[src/rtl/alu_seq_pkg.sv]
// Shared types for the ALU op sequencer: op encoding, ALU select bundle, per-op select table, FSM states.
// Select semantics: {op1,op2} 00=sum 10=AND 01=XOR 11=OR; neg inverts TMP; ncarry_1 inverts carry out; shift_right rotates ACT.
package alu_seq_pkg;

  localparam int OPW = 4;

  typedef enum logic [OPW-1:0] {
    OP_ADD = 4'd0,
    OP_ADC = 4'd1,
    OP_SUB = 4'd2,
    OP_SBB = 4'd3,
    OP_ANA = 4'd4,
    OP_XRA = 4'd5,
    OP_ORA = 4'd6,
    OP_CMP = 4'd7,
    OP_INR = 4'd8,
    OP_DCR = 4'd9,
    OP_RAR = 4'd10
  } alu_op_e;

  typedef struct packed {
    logic select_op1;
    logic select_op2;
    logic select_neg;
    logic select_ncarry_1;
    logic select_shift_right;
    logic shift_right_in;
  } alu_ctl_t;

  localparam alu_ctl_t CTL_ADD = 6'b000000;
  localparam alu_ctl_t CTL_SUB = 6'b001100;
  localparam alu_ctl_t CTL_ANA = 6'b100000;
  localparam alu_ctl_t CTL_XRA = 6'b010000;
  localparam alu_ctl_t CTL_ORA = 6'b110000;
  // shift_right_in here means "rotate the carry in"; the decoder gates it with CY.
  localparam alu_ctl_t CTL_RAR = 6'b000011;

  localparam alu_ctl_t ALU_CTL_TABLE [16] = '{
    CTL_ADD, CTL_ADD, CTL_SUB, CTL_SUB, CTL_ANA, CTL_XRA, CTL_ORA, CTL_SUB,
    CTL_ADD, CTL_ADD, CTL_RAR, CTL_ADD, CTL_ADD, CTL_ADD, CTL_ADD, CTL_ADD
  };

  typedef enum logic [2:0] {
    S_IDLE   = 3'd0,
    S_LD_ACT = 3'd1,
    S_FETCH  = 3'd2,
    S_CONST  = 3'd3,
    S_EXEC   = 3'd4,
    S_DONE   = 3'd5
  } state_e;

  function automatic state_e ld_act_next(alu_op_e op);
    case (op)
      OP_INR, OP_DCR: return S_CONST;
      OP_RAR:         return S_EXEC;
      default:        return S_FETCH;
    endcase
  endfunction

endpackage

[src/rtl/alu_op_sequencer_if.sv]
// Command handshake, operand bus handshake and datapath strobes between decoder, sequencer and ALU block.
// slave = sequencer side, master = decoder/datapath side.
interface alu_op_sequencer_if;
  import alu_seq_pkg::*;

  logic           op_valid;
  logic [OPW-1:0] op_code;
  logic           op_carry;
  logic           op_ready;
  logic           opnd_req;
  logic           opnd_ack;
  logic           a_to_act;
  logic           write_dbus_to_alu_tmp;
  logic           sel_0_fe;
  logic           fe_0_to_act;
  logic           alu_to_a;
  logic           sel_alu_a;
  logic           alu_a_to_dbus;
  logic           select_op1;
  logic           select_op2;
  logic           select_neg;
  logic           select_ncarry_1;
  logic           select_shift_right;
  logic           shift_right_in;
  logic           alu_carry_in;
  logic           flag_we;
  logic           flag_cy_we;
  logic           busy;
  logic           done;
  logic           err_timeout;

  modport slave (
    input  op_valid, op_code, op_carry, opnd_ack,
    output op_ready, opnd_req, a_to_act, write_dbus_to_alu_tmp, sel_0_fe, fe_0_to_act,
           alu_to_a, sel_alu_a, alu_a_to_dbus, select_op1, select_op2, select_neg,
           select_ncarry_1, select_shift_right, shift_right_in, alu_carry_in,
           flag_we, flag_cy_we, busy, done, err_timeout
  );

  modport master (
    output op_valid, op_code, op_carry, opnd_ack,
    input  op_ready, opnd_req, a_to_act, write_dbus_to_alu_tmp, sel_0_fe, fe_0_to_act,
           alu_to_a, sel_alu_a, alu_a_to_dbus, select_op1, select_op2, select_neg,
           select_ncarry_1, select_shift_right, shift_right_in, alu_carry_in,
           flag_we, flag_cy_we, busy, done, err_timeout
  );

endinterface

[src/rtl/alu_ctl_decode.sv]
// Combinational op -> ALU select lines and carry-in rule.
// Zero latency; no handshake.
module alu_ctl_decode
  import alu_seq_pkg::*;
(
  input  alu_op_e  op_i,
  input  logic     carry_i,
  output alu_ctl_t ctl_o,
  output logic     carry_in_o
);

  always_comb begin
    ctl_o                = ALU_CTL_TABLE[op_i];
    ctl_o.shift_right_in = ALU_CTL_TABLE[op_i].shift_right_in & carry_i;
    case (op_i)
      OP_ADC:                         carry_in_o = carry_i;
      OP_SBB:                         carry_in_o = ~carry_i;
      OP_SUB, OP_CMP, OP_INR, OP_DCR: carry_in_o = 1'b1;
      default:                        carry_in_o = 1'b0;
    endcase
  end

endmodule

[src/rtl/alu_op_sequencer.sv]
// Sequences ACT/TMP/A strobes and ALU selects for one command; done 4 cycles after accept (3 for RAR), +1 per operand stall.
// op_ready only in IDLE; FETCH waits on opnd_ack, aborting with err_timeout after ACK_TIMEOUT unacked cycles (0 = never).
module alu_op_sequencer
  import alu_seq_pkg::*;
#(
  parameter int ACK_TIMEOUT = 15
) (
  input logic               clk,
  input logic               rst_n,
  alu_op_sequencer_if.slave bus
);

  localparam int CW = (ACK_TIMEOUT > 1) ? $clog2(ACK_TIMEOUT + 1) : 1;
  localparam logic [CW-1:0] CNT_LAST = (ACK_TIMEOUT > 0) ? CW'(ACK_TIMEOUT - 1) : '0;

  state_e          state_q, state_d;
  logic [CW-1:0]   cnt_q, cnt_d;
  alu_op_e         op_q;
  logic            carry_q;
  logic            timeout_d;
  logic            accept;
  logic            exec_d;

  alu_ctl_t        dec_ctl;
  logic            dec_cin;

  logic            op_ready_q, opnd_req_q, a_to_act_q, sel_0_fe_q, fe_0_to_act_q;
  logic            alu_to_a_q, sel_alu_a_q, alu_a_to_dbus_q;
  alu_ctl_t        ctl_q;
  logic            alu_carry_in_q, flag_we_q, flag_cy_we_q;
  logic            busy_q, done_q, err_timeout_q;

  alu_ctl_decode u_dec (
    .op_i       (op_q),
    .carry_i    (carry_q),
    .ctl_o      (dec_ctl),
    .carry_in_o (dec_cin)
  );

  assign accept = (state_q == S_IDLE) && bus.op_valid && op_ready_q;
  assign exec_d = (state_d == S_EXEC);

  always_comb begin
    state_d   = state_q;
    cnt_d     = cnt_q;
    timeout_d = 1'b0;
    case (state_q)
      S_IDLE:   if (accept) state_d = S_LD_ACT;
      S_LD_ACT: begin
        state_d = ld_act_next(op_q);
        cnt_d   = '0;
      end
      S_FETCH: begin
        if (bus.opnd_ack) begin
          state_d = S_EXEC;
        end else if (ACK_TIMEOUT != 0) begin
          if (cnt_q == CNT_LAST) begin
            state_d   = S_IDLE;
            timeout_d = 1'b1;
          end else begin
            cnt_d = cnt_q + CW'(1);
          end
        end
      end
      S_CONST:  state_d = S_EXEC;
      S_EXEC:   state_d = S_DONE;
      S_DONE:   state_d = S_IDLE;
      default:  state_d = S_IDLE;
    endcase
  end

  // Outputs are registered from the state being entered, so the datapath sees them a full cycle.
  always_ff @(posedge clk) begin
    if (!rst_n) begin
      state_q         <= S_IDLE;
      cnt_q           <= '0;
      op_q            <= OP_ADD;
      carry_q         <= 1'b0;
      op_ready_q      <= 1'b0;
      opnd_req_q      <= 1'b0;
      a_to_act_q      <= 1'b0;
      sel_0_fe_q      <= 1'b0;
      fe_0_to_act_q   <= 1'b0;
      alu_to_a_q      <= 1'b0;
      sel_alu_a_q     <= 1'b0;
      alu_a_to_dbus_q <= 1'b0;
      ctl_q           <= '0;
      alu_carry_in_q  <= 1'b0;
      flag_we_q       <= 1'b0;
      flag_cy_we_q    <= 1'b0;
      busy_q          <= 1'b0;
      done_q          <= 1'b0;
      err_timeout_q   <= 1'b0;
    end else begin
      state_q <= state_d;
      cnt_q   <= cnt_d;
      if (accept) begin
        op_q    <= alu_op_e'(bus.op_code);
        carry_q <= bus.op_carry;
      end
      op_ready_q      <= (state_d == S_IDLE);
      busy_q          <= state_d inside {S_LD_ACT, S_FETCH, S_CONST, S_EXEC};
      a_to_act_q      <= (state_d == S_LD_ACT);
      opnd_req_q      <= (state_d == S_FETCH);
      sel_0_fe_q      <= (state_d == S_CONST);
      fe_0_to_act_q   <= (state_d == S_CONST) && (op_q == OP_DCR);
      ctl_q           <= exec_d ? dec_ctl : '0;
      alu_carry_in_q  <= exec_d && dec_cin;
      alu_to_a_q      <= exec_d && (op_q != OP_CMP);
      sel_alu_a_q     <= exec_d;
      flag_we_q       <= exec_d;
      flag_cy_we_q    <= exec_d && !(op_q inside {OP_INR, OP_DCR});
      done_q          <= (state_d == S_DONE);
      alu_a_to_dbus_q <= (state_d == S_DONE);
      err_timeout_q   <= timeout_d;
    end
  end

  // TMP load must follow the ack in the same cycle, so this one strobe is not registered.
  assign bus.write_dbus_to_alu_tmp = rst_n && (state_q == S_FETCH) && bus.opnd_ack;

  assign bus.op_ready           = op_ready_q;
  assign bus.opnd_req           = opnd_req_q;
  assign bus.a_to_act           = a_to_act_q;
  assign bus.sel_0_fe           = sel_0_fe_q;
  assign bus.fe_0_to_act        = fe_0_to_act_q;
  assign bus.alu_to_a           = alu_to_a_q;
  assign bus.sel_alu_a          = sel_alu_a_q;
  assign bus.alu_a_to_dbus      = alu_a_to_dbus_q;
  assign bus.select_op1         = ctl_q.select_op1;
  assign bus.select_op2         = ctl_q.select_op2;
  assign bus.select_neg         = ctl_q.select_neg;
  assign bus.select_ncarry_1    = ctl_q.select_ncarry_1;
  assign bus.select_shift_right = ctl_q.select_shift_right;
  assign bus.shift_right_in     = ctl_q.shift_right_in;
  assign bus.alu_carry_in       = alu_carry_in_q;
  assign bus.flag_we            = flag_we_q;
  assign bus.flag_cy_we         = flag_cy_we_q;
  assign bus.busy               = busy_q;
  assign bus.done               = done_q;
  assign bus.err_timeout        = err_timeout_q;

endmodule

[src/flat_wrapper.sv]
// flat-port wrapper written by rule: the top's interface ports become plain ports
module alu_op_sequencer_flat import alu_seq_pkg::*;
#(
  parameter int ACK_TIMEOUT = 15
)
  (clk, rst_n, bus_op_valid, bus_op_code, bus_op_carry, bus_opnd_ack, bus_op_ready, bus_opnd_req, bus_a_to_act, bus_write_dbus_to_alu_tmp, bus_sel_0_fe, bus_fe_0_to_act, bus_alu_to_a, bus_sel_alu_a, bus_alu_a_to_dbus, bus_select_op1, bus_select_op2, bus_select_neg, bus_select_ncarry_1, bus_select_shift_right, bus_shift_right_in, bus_alu_carry_in, bus_flag_we, bus_flag_cy_we, bus_busy, bus_done, bus_err_timeout);
  alu_op_sequencer_if bus_i ();
  input logic clk;
  input logic rst_n;
  input wire logic [$bits(bus_i.op_valid)-1:0] bus_op_valid;
  input wire logic [$bits(bus_i.op_code)-1:0] bus_op_code;
  input wire logic [$bits(bus_i.op_carry)-1:0] bus_op_carry;
  input wire logic [$bits(bus_i.opnd_ack)-1:0] bus_opnd_ack;
  output wire logic [$bits(bus_i.op_ready)-1:0] bus_op_ready;
  output wire logic [$bits(bus_i.opnd_req)-1:0] bus_opnd_req;
  output wire logic [$bits(bus_i.a_to_act)-1:0] bus_a_to_act;
  output wire logic [$bits(bus_i.write_dbus_to_alu_tmp)-1:0] bus_write_dbus_to_alu_tmp;
  output wire logic [$bits(bus_i.sel_0_fe)-1:0] bus_sel_0_fe;
  output wire logic [$bits(bus_i.fe_0_to_act)-1:0] bus_fe_0_to_act;
  output wire logic [$bits(bus_i.alu_to_a)-1:0] bus_alu_to_a;
  output wire logic [$bits(bus_i.sel_alu_a)-1:0] bus_sel_alu_a;
  output wire logic [$bits(bus_i.alu_a_to_dbus)-1:0] bus_alu_a_to_dbus;
  output wire logic [$bits(bus_i.select_op1)-1:0] bus_select_op1;
  output wire logic [$bits(bus_i.select_op2)-1:0] bus_select_op2;
  output wire logic [$bits(bus_i.select_neg)-1:0] bus_select_neg;
  output wire logic [$bits(bus_i.select_ncarry_1)-1:0] bus_select_ncarry_1;
  output wire logic [$bits(bus_i.select_shift_right)-1:0] bus_select_shift_right;
  output wire logic [$bits(bus_i.shift_right_in)-1:0] bus_shift_right_in;
  output wire logic [$bits(bus_i.alu_carry_in)-1:0] bus_alu_carry_in;
  output wire logic [$bits(bus_i.flag_we)-1:0] bus_flag_we;
  output wire logic [$bits(bus_i.flag_cy_we)-1:0] bus_flag_cy_we;
  output wire logic [$bits(bus_i.busy)-1:0] bus_busy;
  output wire logic [$bits(bus_i.done)-1:0] bus_done;
  output wire logic [$bits(bus_i.err_timeout)-1:0] bus_err_timeout;
  assign bus_i.op_valid = bus_op_valid;
  assign bus_i.op_code = bus_op_code;
  assign bus_i.op_carry = bus_op_carry;
  assign bus_i.opnd_ack = bus_opnd_ack;
  assign bus_op_ready = bus_i.op_ready;
  assign bus_opnd_req = bus_i.opnd_req;
  assign bus_a_to_act = bus_i.a_to_act;
  assign bus_write_dbus_to_alu_tmp = bus_i.write_dbus_to_alu_tmp;
  assign bus_sel_0_fe = bus_i.sel_0_fe;
  assign bus_fe_0_to_act = bus_i.fe_0_to_act;
  assign bus_alu_to_a = bus_i.alu_to_a;
  assign bus_sel_alu_a = bus_i.sel_alu_a;
  assign bus_alu_a_to_dbus = bus_i.alu_a_to_dbus;
  assign bus_select_op1 = bus_i.select_op1;
  assign bus_select_op2 = bus_i.select_op2;
  assign bus_select_neg = bus_i.select_neg;
  assign bus_select_ncarry_1 = bus_i.select_ncarry_1;
  assign bus_select_shift_right = bus_i.select_shift_right;
  assign bus_shift_right_in = bus_i.shift_right_in;
  assign bus_alu_carry_in = bus_i.alu_carry_in;
  assign bus_flag_we = bus_i.flag_we;
  assign bus_flag_cy_we = bus_i.flag_cy_we;
  assign bus_busy = bus_i.busy;
  assign bus_done = bus_i.done;
  assign bus_err_timeout = bus_i.err_timeout;
  alu_op_sequencer #(.ACK_TIMEOUT(ACK_TIMEOUT)) u_core (.clk(clk), .rst_n(rst_n), .bus(bus_i));
endmodule
[config.mk]
export PLATFORM = asap7
export DESIGN_NAME = alu_op_sequencer_flat
export DESIGN_NICKNAME = d
export VERILOG_FILES = /design/src/rtl/alu_seq_pkg.sv /design/src/rtl/alu_op_sequencer_if.sv /design/src/rtl/alu_ctl_decode.sv /design/src/rtl/alu_op_sequencer.sv /design/src/flat_wrapper.sv
export SDC_FILE = /design/constraint.sdc
export NUM_CORES = 1
export LEC_CHECK = 0
export BUFFER_PORTS_ARGS = -buffer_cell BUFx2_ASAP7_75t_R
export CAP_MARGIN = 10
export CORE_MARGIN = 1
export CORE_UTILIZATION = 29
export CORNER = TC
export DETAILED_ROUTE_END_ITERATION = 8
export PLACE_DENSITY = 0.57
export SLEW_MARGIN = 20
export SYNTH_ARGS = -nofsm -noshare
export SYNTH_HDL_FRONTEND = slang
export SYNTH_SLANG_ARGS = --single-unit
export TNS_END_PERCENT = 5
[constraint.sdc]
# times in ps, capacitances in fF
create_clock -name clk -period 485 [get_ports clk]
set_clock_uncertainty 15 [all_clocks]
set_input_delay 145.5 -clock clk [delete_from_list [all_inputs] [get_ports clk]]
set_output_delay 145.5 -clock clk [all_outputs]
set_load 2 [all_outputs]
======== Word level (Yosys, flattened, before mapping) ========
Memory sizes are Yosys's and may differ from the RTL's.
Cells that the tools add are included.
operators by class
  eq/ne operators ......................... 20
  multiplexer cells ....................... 12
  reductions and logical operators ........ 19
  order comparisons ....................... 1
  add/subtract/negate cells ............... 1
  bitwise operators ....................... 5
operators with widths
  kind                   count
  $eq A4 B4 Y1 const B   4
  $pmux W3 S5            1
  $eq A3 B2 Y1 const B   4
  $mux W6                2
  $eq A3 B3 Y1 const B   3
  $mux W3                3
  $eq A4 B2 Y1 const B   2
  $logic_and A1 B1 Y1    8
  $mux W4                2
  $pmux W4 S2            1
  $eq A3 B1 Y1 const B   2
  $logic_not A3 Y1       2
  $pmux W3 S2            1
  $ge A5 B5 Y1 const B   1
  $not A4 Y5             1
  $add A4 B1 Y4 const B  1
  $eq A4 B1 Y1 const B   1
  $eq A4 B3 Y1 const B   1
  $ne A2 B2 Y1 const B   2
  $ne A4 B3 Y1 const B   1
  $reduce_bool A2 Y1     2
  $reduce_bool A4 Y1     1
  $reduce_or A4 Y1       1
  $not A1 Y1             3
  other kinds (8)        8
word-level totals
  memories ................................ 1
  bits of input ports ..................... 9
  register bits ........................... 30
  ROM bits ................................ 96
  word-level logic and storage cells ...... 81
memories
  name              words  bits a word  read ports  clocked after memory_dff  write ports  RTL line              source
  (name not given)  16     6            1           0                         0            alu_ctl_decode.sv:14  ctl_o.shift_right_in = ALU_CTL_TABLE[op_i].shift_right_in & carry_i;

======== Longest topological paths before layout ========
Gate-level depths: netlist of run 1.
  word-level depth ........................ 7
  mapped depth ............................ 6
  gate-level depth less buffers ........... 4

======== Modules after synthesis ========
From an unflattened synthesis of run 1, not the netlist that was laid out.
second synthesis, totals
  cells, all modules ...................... 162
  area total of the unflattened synthesis .. 20.747 um2
modules (own cells, without submodules)
  module            times used  area an instance (um2)  seq. area each (um2)  cells an instance
  alu_op_sequencer  1           19.129                  8.748                 146
  alu_ctl_decode    1           1.618                   0.000                 16

======== Worst setup path after synthesis of run 1 ========
No wires, ideal clock.
  path kind ............................... in2out
  start ................................... in rst_n
  end ..................................... out bus_write_dbus_to_alu_tmp
  required time ........................... 324.5 ps
  data arrival time ....................... 202.8 ps
  stages on the path ...................... 2
  slack ................................... 121.7 ps
  cells stage by stage .................... BUFx2 > AND3x1
between the ends
  longest elaborated chain between the ends .. 2
RTL lines
  what                              RTL line                 source
  start, declared                   flat_wrapper.sv:9        input logic rst_n;
  $logic_and A1 B1 Y1 (2 in a row)  alu_op_sequencer.sv:120  assign bus.write_dbus_to_alu_tmp = rst_n && (state_q == S_FETCH) && bus.opnd_ack;
  end, declared                     flat_wrapper.sv:17       output wire logic [$bits(bus_i.write_dbus_to_alu_tmp)-1:0] bus_write_dbus_to_alu_tmp;
No other way between the ends.

======== Final worst setup path of run 1 ========
  start ................................... reg u_core.state_q[0]
  end ..................................... out bus_write_dbus_to_alu_tmp
between the ends
  longest elaborated chain between the ends .. 3
RTL lines
  what                              RTL line                 source
  start, declared                   alu_op_sequencer.sv:16   state_e state_q, state_d;
  start signal, assigned            alu_op_sequencer.sv:95   state_q <= state_d;
  $eq A3 B2 Y1                      alu_op_sequencer.sv:120
  $logic_and A1 B1 Y1 (2 in a row)  alu_op_sequencer.sv:120
No other way between the ends.

==> flow_summary_export.csv, run 1 <==
group,metric,value,unit
cts,postCtsSetupRepairBufs,0,
global_routing,grt_overflow_total,0,
route,drt_iter0_markers,35,
route,totalWireLength,322,µm
finish,nets,189,
floorplanning,io_pins,30,
cts,clock_path_buffers,2,
critical_path,cp_cell_sequence,"AND3x1, AND3x1, BUFx2",
logic_synthesis,ys.flop_type,"DFFHQNx1",
route,vias,1284,
logic_synthesis,yosysTopAreaCell,"DFFHQNx1",
critical_path,startpoint_type,"flop",
critical_path,r2r_slack,192,ps
cts,htree_levels,2,
cts,numCtsBuffers,5,
finish,final_cell_mix,"BUFx2 (34), INVx1 (31), DFFHQNx1 (29)",
logic_synthesis,syn_nets,165,
floorplanning,start_util,0.2958,
finish,final_common_cell,"BUFx2",
logic_synthesis,synth_top_area_share,0.4328,
power_and_ir_drop,p_per_area,7164,nW/µm²
critical_path,required,325,ps
cts,ctsResizeCount,0,
logic_synthesis,synth_area,19.54,µm²
finish,top_regs,"u_core.cnt_q: 4 flops, u_core.op_q: 4 flops, u_core.state_q: 3 flops",
route,drt_pre_antenna_iters,3,
timing,slew_headroom,0.6870,
finish,drive_above_1_share,0.4088,
finish,final_area,23.65,µm²
timing,worst_pin_slew,100.1,ps
critical_path,r2r_cells,4,
placement,dp_hpwl,248.2,µm
critical_path,critPathLaunch,"u_core.state_q[0]$_SDFF_PN0_",
timing,finalCritPeriodShare,0.8493,
critical_path,cp-end-kind,"output pin",
finish,fill_cells,336,
route,viasPerCell,5.328,
logic_synthesis,ys_types,25,
logic_synthesis,avgSynthCellArea,0.1252,µm²
logic_synthesis,yosysWarnings,1,
global_routing,grt_usage,0.04107,
critical_path,timing.rr.start,"u_core.op_q[1]$_SDFFE_PN0P_",
floorplanning,die_h,10.21,µm
power_and_ir_drop,peakVddDrop,1534,µV
timing,setup_viol,0,
floorplanning,die_x,10.21,µm
power_and_ir_drop,p_leak,0.02121,µW
critical_path,cpMostUsedCell,"AND3x1",
timing,maxSlewViolCount,0,
cts,clock-root-buffer,"BUFx2",
logic_synthesis,syn_inst,156,
cts,clk_latency,51,ps
flow_run,maxCapViolCount,0,
cts,cts-hold-fix-buffers,0,
logic_synthesis,synth-seq-area-share,0.4328,
critical_path,worstReg2RegEnd,"u_core.bus.op_ready$_SDFF_PN0_",
logic_synthesis,synthTopCellsByArea,"DFFHQNx1 (43%), OA211x2 (7.8%), INVx1 (6.9%)",
critical_path,path_buf_inv,1,
placement,placed_area,22.44,µm²
timing,period_minus_slack,411.9,ps
critical_path,cp.depth,3,
timing,timing.fmax,2428,MHz
global_routing,grt_pass1_wl,540,µm
logic_synthesis,async_reset_ff_frac,0,
critical_path,path_max_fanout,10,
timing,fin_setup_tns,0,ps
run_status,status,"complete, no violations",
critical_path,worstPathArrival,251,ps
cts,cts_tree,"done",
cts,clkSinkCount,29,
finish,syn_to_final_growth,21.05,%
global_routing,grt_max_degree,20,
route,antenna_left,0,
floorplanning,rows,30,
critical_path,cpPeakStageDelay,89,ps
finish,antenna_cells,0,
global_routing,grt_pass1_vias,1228,
floorplanning,core,66.05,µm²
cts,clk_pin_slew,30,ps
critical_path,crit_family,"flip-flops",
route,remaining_drc_errors,0,
route,wl_per_cell,1.336,µm
placement,place_congestion,0.4886,
critical_path,crit_end,"bus_write_dbus_to_alu_tmp",
critical_path,crit_slowest_cell,"DFFHQNx1",
floorplanning,die_area,104.2,µm²
timing,rsz0062_at_grt,"false",
worst_hold_path,whs_path_depth,2,
placement,port_buffers,29,
critical_path,worstSetupPathType,"flop to output pin",
timing,hold_viol_final,0,
logic_synthesis,ys_ff_latch,29,
worst_hold_path,hp-class,"flop to flop",
## kinds of logic after synthesis
family / Yosys count / share of synthesized area
and+or+nand+nor: 52 / 0.2507
buffers and inverters: 44 / 0.1216
xor gates and xnor gates: 1 / 0.008209
AOI/OAI and AO/OA: 30 / 0.1866
DFF: 29 / 0.4328
## per-stage QoR
stage | utilization | worst slack (ps) | hold slack [ps] | total power [µW] | std cells
final | 0.3581 | 73.09 | 60.11 | 169.4 | 241
after global routing | 0.3581 | 61.33 | 67.14 | 174.1 | 241
after CTS | 0.3581 | 71.13 | 62.15 | 170.8 | 241
after detailed placement | 0.3397 | 86.21 | 64.06 | 98.79 | 233
after global placement | 0.3397 | 86.06 | 64.44 | 98.79 | 233
after floorplan | - | 121.7 | 57.44 | 96.21 | 156
## area by class of cell
class | instances | area [µm²] | area share
flip-flops and latches | 29 | 8.456 | 0.3576
clock buffers | 8 | 1.210 | 0.05117
repair buffers | 29 | 2.114 | 0.08940
well taps | 60 | 1.750 | 0.07398
multi-input cells | 83 | 8.704 | 0.3681
inverters | 32 | 1.414 | 0.05980
## power breakdown
part / total, µW / internal, µW / switching, µW
Sequential: 77.5 / 73.9 / 3.64
Clock: 73.8 / 48.0 / 25.8
Combinational: 18.1 / 9.04 / 9.02
Total: 169 / 131 / 38.4
## routing by layer
layer | routed length [µm] | up-vias | GRT usage
M3 | 137 | 55 | 0.06839
M7 | 0 | - | 0
M5 | 12 | 0 | 0.01585
M1 | - | 562 | -
M6 | 0 | 0 | 0
M4 | 29 | 16 | 0.02484
M2 | 142 | 651 | 0.09441
## worst reg2reg max path: stages (launching register included)
cell	delay, ps
DFFHQNx1	74
INVx1	32
OR5x1	65
OA211x2	58
OA211x2	45
## Yosys cell counts, types with 3 or more instances
| cell type | n |
|---|---|
| AND2x2 | 9 |
| AND3x1 | 8 |
| AND4x1 | 3 |
| AND5x1 | 5 |
| AO21x1 | 3 |
| BUFx2 | 10 |
| DFFHQNx1 | 29 |
| INVx1 | 31 |
| NAND2x1 | 9 |
| NOR2x1 | 7 |
| OA211x2 | 13 |
| OA21x2 | 7 |
| OR2x2 | 3 |
| OR4x1 | 5 |
## worst min-delay path by stage
stage | from | to | slack [ps]
finish | u_core.carry_q$_SDFFE_PN0P_ | u_core.bus.shift_right_in$_SDFF_PN0_ | 60
global route | u_core.carry_q$_SDFFE_PN0P_ | u_core.bus.shift_right_in$_SDFF_PN0_ | 67
CTS | u_core.carry_q$_SDFFE_PN0P_ | u_core.bus.shift_right_in$_SDFF_PN0_ | 62
detailed placement | u_core.carry_q$_SDFFE_PN0P_ | u_core.bus.shift_right_in$_SDFF_PN0_ | 64
global placement | u_core.carry_q$_SDFFE_PN0P_ | u_core.bus.shift_right_in$_SDFF_PN0_ | 64
floorplan | u_core.carry_q$_SDFFE_PN0P_ | u_core.bus.shift_right_in$_SDFF_PN0_ | 57
(Power assumes the default switching activity.)
==> run 2, diff against run 1 <==
==> constraint.sdc (replaced) <==
# times in ps, capacitances in fF
create_clock -name clk -period 430 [get_ports clk]
set_clock_uncertainty 15 [all_clocks]
set_input_delay 129 -clock clk [delete_from_list [all_inputs] [get_ports clk]]
set_output_delay 129 -clock clk [all_outputs]
set_load 2 [all_outputs]
==> run 2 against run 1 <==
Effect of this change: final cell count grew 0.41%; critical path depth rose by 1; global-route usage shrank 0.078 points; sequential share of layout area increased by 0.20 points; design area is 0.56% lower; flip-flop and latch count stayed put; via count increased by 0.78%; critical endpoint unchanged.
==> flow_summary_export.csv, run 2 (same netlist as run 1, synthesis figures left out) <==
group,metric,value,unit
run_status,status,"complete, no violations",
finish,antenna_cells,0,
global_routing,grt_overflow_total,0,
cts,clock_path_buffers,2,
finish,drive_above_1_share,0.4121,
critical_path,cpMostUsedCell,"AND3x1",
critical_path,path_max_fanout,8,
finish,fill_cells,349,
critical_path,crit_family,"flip-flops",
route,drt_pre_antenna_iters,3,
timing,period_minus_slack,394.9,ps
cts,clkSinkCount,29,
cts,htree_levels,2,
placement,placed_area,22.53,µm²
route,dr_wl_m3,139,µm
route,remaining_drc_errors,0,
placement,place_congestion,0.4908,
route,drt_iter0_markers,38,
cts,clock-root-buffer,"BUFx2",
placement,dpl_worst_slack,64.28,ps
critical_path,crit_slowest_cell,"DFFHQNx1",
floorplanning,die_h,10.21,µm
finish,final_cell_mix,"BUFx2 (34), INVx1 (31), DFFHQNx1 (29)",
finish,post-route-util,0.3561,
critical_path,path_buf_inv,2,
cts,postCtsSetupRepairBufs,0,
floorplanning,start_util,0.2958,
route,totalWireLength,321,µm
cts,cts_tree,"done",
route,viasPerCell,5.347,
flow_run,maxCapViolCount,0,
route,vias,1294,
critical_path,cpPeakStageDelay,78,ps
timing,hold_ws,61.23,ps
critical_path,worstPathArrival,251,ps
route,antenna_left,0,
cts,clk_latency,52,ps
placement,port_buffers,29,
global_routing,grt_pass1_wl,526,µm
placement,dp_hpwl,247.5,µm
cts,ctsResizeCount,0,
finish,final_common_cell,"BUFx2",
timing,setup_viol,0,
cts,clk_pin_slew,30,ps
critical_path,cp-end-kind,"output pin",
floorplanning,io_pins,30,
global_routing,grt_max_degree,20,
floorplanning,die_x,10.21,µm
timing,finalCritPeriodShare,0.9184,
floorplanning,rows,30,
timing,hold_viol_final,0,
finish,syn_to_final_growth,20.37,%
critical_path,worstSetupPathType,"flop to output pin",
cts,cts-hold-fix-buffers,0,
critical_path,cp_cell_sequence,"INVx1, AND3x1, AND3x1, BUFx2",
worst_hold_path,hp-class,"flop to flop",
cts,numCtsBuffers,5,
timing,fin_setup_tns,0,ps
power_and_ir_drop,peakVddDrop,1543,µV
critical_path,required,286,ps
finish,final_area,23.52,µm²
timing,setup_slack,35.08,ps
route,wirelength_m2,132,µm
timing,rsz0062_at_grt,"false",
floorplanning,die_area,104.2,µm²
timing,maxSlewViolCount,0,
critical_path,startpoint_type,"flop",
finish,nets,190,
global_routing,grt_pass1_vias,1245,
finish,top_regs,"u_core.cnt_q: 4 flops, u_core.op_q: 4 flops, u_core.state_q: 3 flops",
floorplanning,core,66.05,µm²
timing,slew_headroom,0.6943,
route,wl_m4,34,µm
timing,worst_pin_slew,97.84,ps
power_and_ir_drop,p_leak,0.02098,µW
route,wl_per_cell,1.326,µm
timing,timing.fmax,2532,MHz
global_routing,grt_usage,0.04029,
power_and_ir_drop,p_per_area,7568,nW/µm²
[run 2: metrics by stage]
step,total power [µW],std cells
final,178.0,242
after global routing,183.1,242
after CTS,179.1,242
after detailed placement,111.6,234
after global placement,111.7,234
after floorplan,108.5,156
[run 2: worst register-to-register path: cells and delay by family, from the launching register on]
family | cells | stage delay (ps)
AO/OA/AOI/OAI | 2 | 103
buffers and inverters | 1 | 33
flip-flops | 1 | 76
AND/OR/NAND/NOR | 1 | 65
[run 2: worst paths after layout]
path | from | endpoint | slack, ps | cells after the start
hold reg to reg | u_core.carry_q$_SDFFE_PN0P_ | u_core.bus.shift_right_in$_SDFF_PN0_ | 61 | 2
setup reg to reg | u_core.op_q[1]$_SDFFE_PN0P_ | u_core.bus.op_ready$_SDFF_PN0_ | 134 | 4
setup / recovery | u_core.state_q[1]$_SDFF_PN0_ | bus_write_dbus_to_alu_tmp | 35 | 4
hold / removal | u_core.carry_q$_SDFFE_PN0P_ | u_core.bus.shift_right_in$_SDFF_PN0_ | 61 | 2
[run 2: layout make-up]
type,count,area (µm²),share of cell area
Tap cell,60,1.750,0.07440
Inverter,32,1.414,0.06014
Sequential cell,29,8.456,0.3596
Clock buffer,7,0.9185,0.03906
Multi-Input combinational cell,83,8.704,0.3701
Clock inverter,1,0.07290,0.003100
Timing Repair Buffer,30,2.202,0.09361
[run 2: metal layers]
layer / GRT usage / share of wire / up-vias
M3: 0.06932 / 0.43 / 55
M7: 0 / 0 / -
M5: 0.01877 / 0.047 / 0
M6: 0 / 0 / 0
M4: 0.02524 / 0.11 / 17
M2: 0.08639 / 0.41 / 658
M1: - / - / 564
[run 2: where the power goes]
part           internal, µW  switching (µW)  leakage, µW  total, µW
registers              83.3            3.65      0.00639       87.0
logic                  10.4            10.6       0.0133       21.0
clock network          40.0            30.0      0.00127       70.0
total                   134            44.3       0.0210        178
==> run 3, diff against run 2 <==
--- a/config.mk
+++ b/config.mk
@@ -7,11 +7,13 @@
 export LEC_CHECK = 0
 export BUFFER_PORTS_ARGS = -buffer_cell BUFx2_ASAP7_75t_R
 export CAP_MARGIN = 10
+export CELL_PAD_IN_SITES_DETAIL_PLACEMENT = 0
+export CELL_PAD_IN_SITES_GLOBAL_PLACEMENT = 1
 export CORE_MARGIN = 1
 export CORE_UTILIZATION = 29
 export CORNER = TC
 export DETAILED_ROUTE_END_ITERATION = 8
-export PLACE_DENSITY = 0.57
+export PLACE_DENSITY = 0.67
 export SLEW_MARGIN = 20
 export SYNTH_ARGS = -nofsm -noshare
 export SYNTH_HDL_FRONTEND = slang
==> run 3 against run 2 <==
Effect of this change: maximum frequency is 0.16% higher; first-iteration DRC count is 47% lower; non-clock buffer count is 1 higher; flip-flop and latch count stayed put; critical endpoint unchanged; largest cell class unchanged.
==> flow_summary_export.csv, run 3 (same netlist as run 1, synthesis figures left out) <==
group,metric,value,unit
cts,numCtsBuffers,5,
floorplanning,start_util,0.2958,
floorplanning,core,66.05,µm²
cts,clkSinkCount,29,
power_and_ir_drop,peakVddDrop,919.9,µV
critical_path,crit_end,"bus_write_dbus_to_alu_tmp",
flow_run,maxCapViolCount,0,
placement,placed_area,22.61,µm²
finish,nets,191,
critical_path,r2r_cells,4,
cts,clock-root-buffer,"BUFx2",
floorplanning,rows,30,
route,remaining_drc_errors,0,
timing,hold_viol_final,0,
finish,antenna_cells,0,
finish,multi_input_area,8.704,µm²
global_routing,grt.m2_usage,0.08694,
finish,seqCellArea,8.456,µm²
critical_path,worstSetupPathType,"flop to output pin",
timing,hold_ws,61.06,ps
finish,final_common_cell,"BUFx2",
placement,dpl_worst_slack,91.89,ps
placement,place_congestion,0.4860,
placement,dp_hpwl,250.2,µm
global_routing,busiest_layer,"M2",
route,viasPerCell,5.329,
finish,post-route-util,0.3519,
cts,cts-hold-fix-buffers,0,
route,wl_per_cell,1.325,µm
timing,fin_setup_tns,0,ps
floorplanning,io_pins,30,
finish,drive_above_1_share,0.4153,
cts,clock_path_buffers,2,
finish,fill_cells,360,
timing,finalCritPeriodShare,0.9169,
cts,ctsResizeCount,0,
cts,clk_pin_slew,29,ps
finish,final_area,23.24,µm²
floorplanning,die_h,10.21,µm
global_routing,gr-usage-m3,0.06962,
finish,top_regs,"u_core.cnt_q: 4 flops, u_core.op_q: 4 flops, u_core.state_q: 3 flops",
finish,final_cell_mix,"BUFx2 (35), INVx1 (31), DFFHQNx1 (29)",
global_routing,grt_usage,0.04144,
cts,postCtsSetupRepairBufs,0,
power_and_ir_drop,p_per_area,6664,nW/µm²
critical_path,startpoint_type,"flop",
timing,setup_slack,35.72,ps
critical_path,path_max_fanout,8,
critical_path,timing.rr.start,"u_core.op_q[1]$_SDFFE_PN0P_",
route,antenna_left,0,
timing,maxSlewViolCount,0,
finish,syn_to_final_growth,18.96,%
cts,cts_tree,"done",
power_and_ir_drop,p_leak,0.02044,µW
cts,clk_latency,50,ps
global_routing,grt_pass1_wl,532,µm
timing,period_minus_slack,394.3,ps
critical_path,cp-end-kind,"output pin",
global_routing,gr-usage-m4,0.02163,
critical_path,required,286,ps
floorplanning,die_area,104.2,µm²
placement,port_buffers,29,
route,vias,1295,
critical_path,worstReg2RegEnd,"u_core.bus.op_ready$_SDFF_PN0_",
timing,worst_pin_slew,99.62,ps
global_routing,grt_overflow_total,0,
cts,htree_levels,2,
timing,rsz0062_at_grt,"false",
timing,timing.fmax,2536,MHz
worst_hold_path,hp-class,"flop to flop",
timing,slew_headroom,0.6887,
global_routing,grt_pass1_vias,1213,
route,drt_iter0_markers,20,
timing,setup_viol,0,
critical_path,critPathLaunch,"u_core.state_q[1]$_SDFF_PN0_",
critical_path,worstPathArrival,250,ps
run_status,status,"complete, no violations",
floorplanning,die_x,10.21,µm
global_routing,grt_max_degree,18,
critical_path,r2r_slack,134,ps
route,totalWireLength,322,µm
route,drt_pre_antenna_iters,2,
run 3: where the power goes:
part / switching, µW / internal [µW] / leakage [µW] / total (µW)
combinational: 10.6 / 10.6 / 0.0134 / 21.2
sequential: 3.64 / 83.3 / 0.00639 / 87.0
clock: 27.5 / 19.2 / 0.000622 / 46.7
run 3: worst max-delay path: stages, from the launching register on:
cell	delay (ps)
DFFHQNx1	78
INVx1	22
AND3x1	48
AND3x1	30
BUFx2	21
run 3: cell type report:
type / count / share of cell area
tap: 60 / 0.07528
clock buffer: 7 / 0.02384
sequential: 29 / 0.3639
clock inverter: 1 / 0.003137
multi-input combinational: 83 / 0.3745
inverter: 32 / 0.06085
timing repair buffer: 31 / 0.09849
run 3: layer usage:
layer  wire (µm)  up-vias
M5            21        0
M2           135      660
M4            29       19
M7             0        -
M3           135       50
M1             -      566
M6             0        0
run 3: worst min-delay path by stage:
stage                           startpoint  cells after the start                              endpoint  slack, ps
2_1_floorplan  u_core.carry_q$_SDFFE_PN0P_                      2  u_core.bus.shift_right_in$_SDFF_PN0_         57
3_3_place_gp   u_core.carry_q$_SDFFE_PN0P_                      2  u_core.bus.shift_right_in$_SDFF_PN0_         64
3_5_place_dp   u_core.carry_q$_SDFFE_PN0P_                      2  u_core.bus.shift_right_in$_SDFF_PN0_         64
4_1_cts        u_core.carry_q$_SDFFE_PN0P_                      2  u_core.bus.shift_right_in$_SDFF_PN0_         63
5_1_grt        u_core.carry_q$_SDFFE_PN0P_                      2  u_core.bus.shift_right_in$_SDFF_PN0_         69
6_report       u_core.carry_q$_SDFFE_PN0P_                      2  u_core.bus.shift_right_in$_SDFF_PN0_         61
run 3: through the flow:
step,power (µW),cells
5_1_grt,160.0,243
2_1_floorplan,108.5,156
3_3_place_gp,111.9,235
6_report,154.9,243
4_1_cts,156.3,243
3_5_place_dp,111.9,235
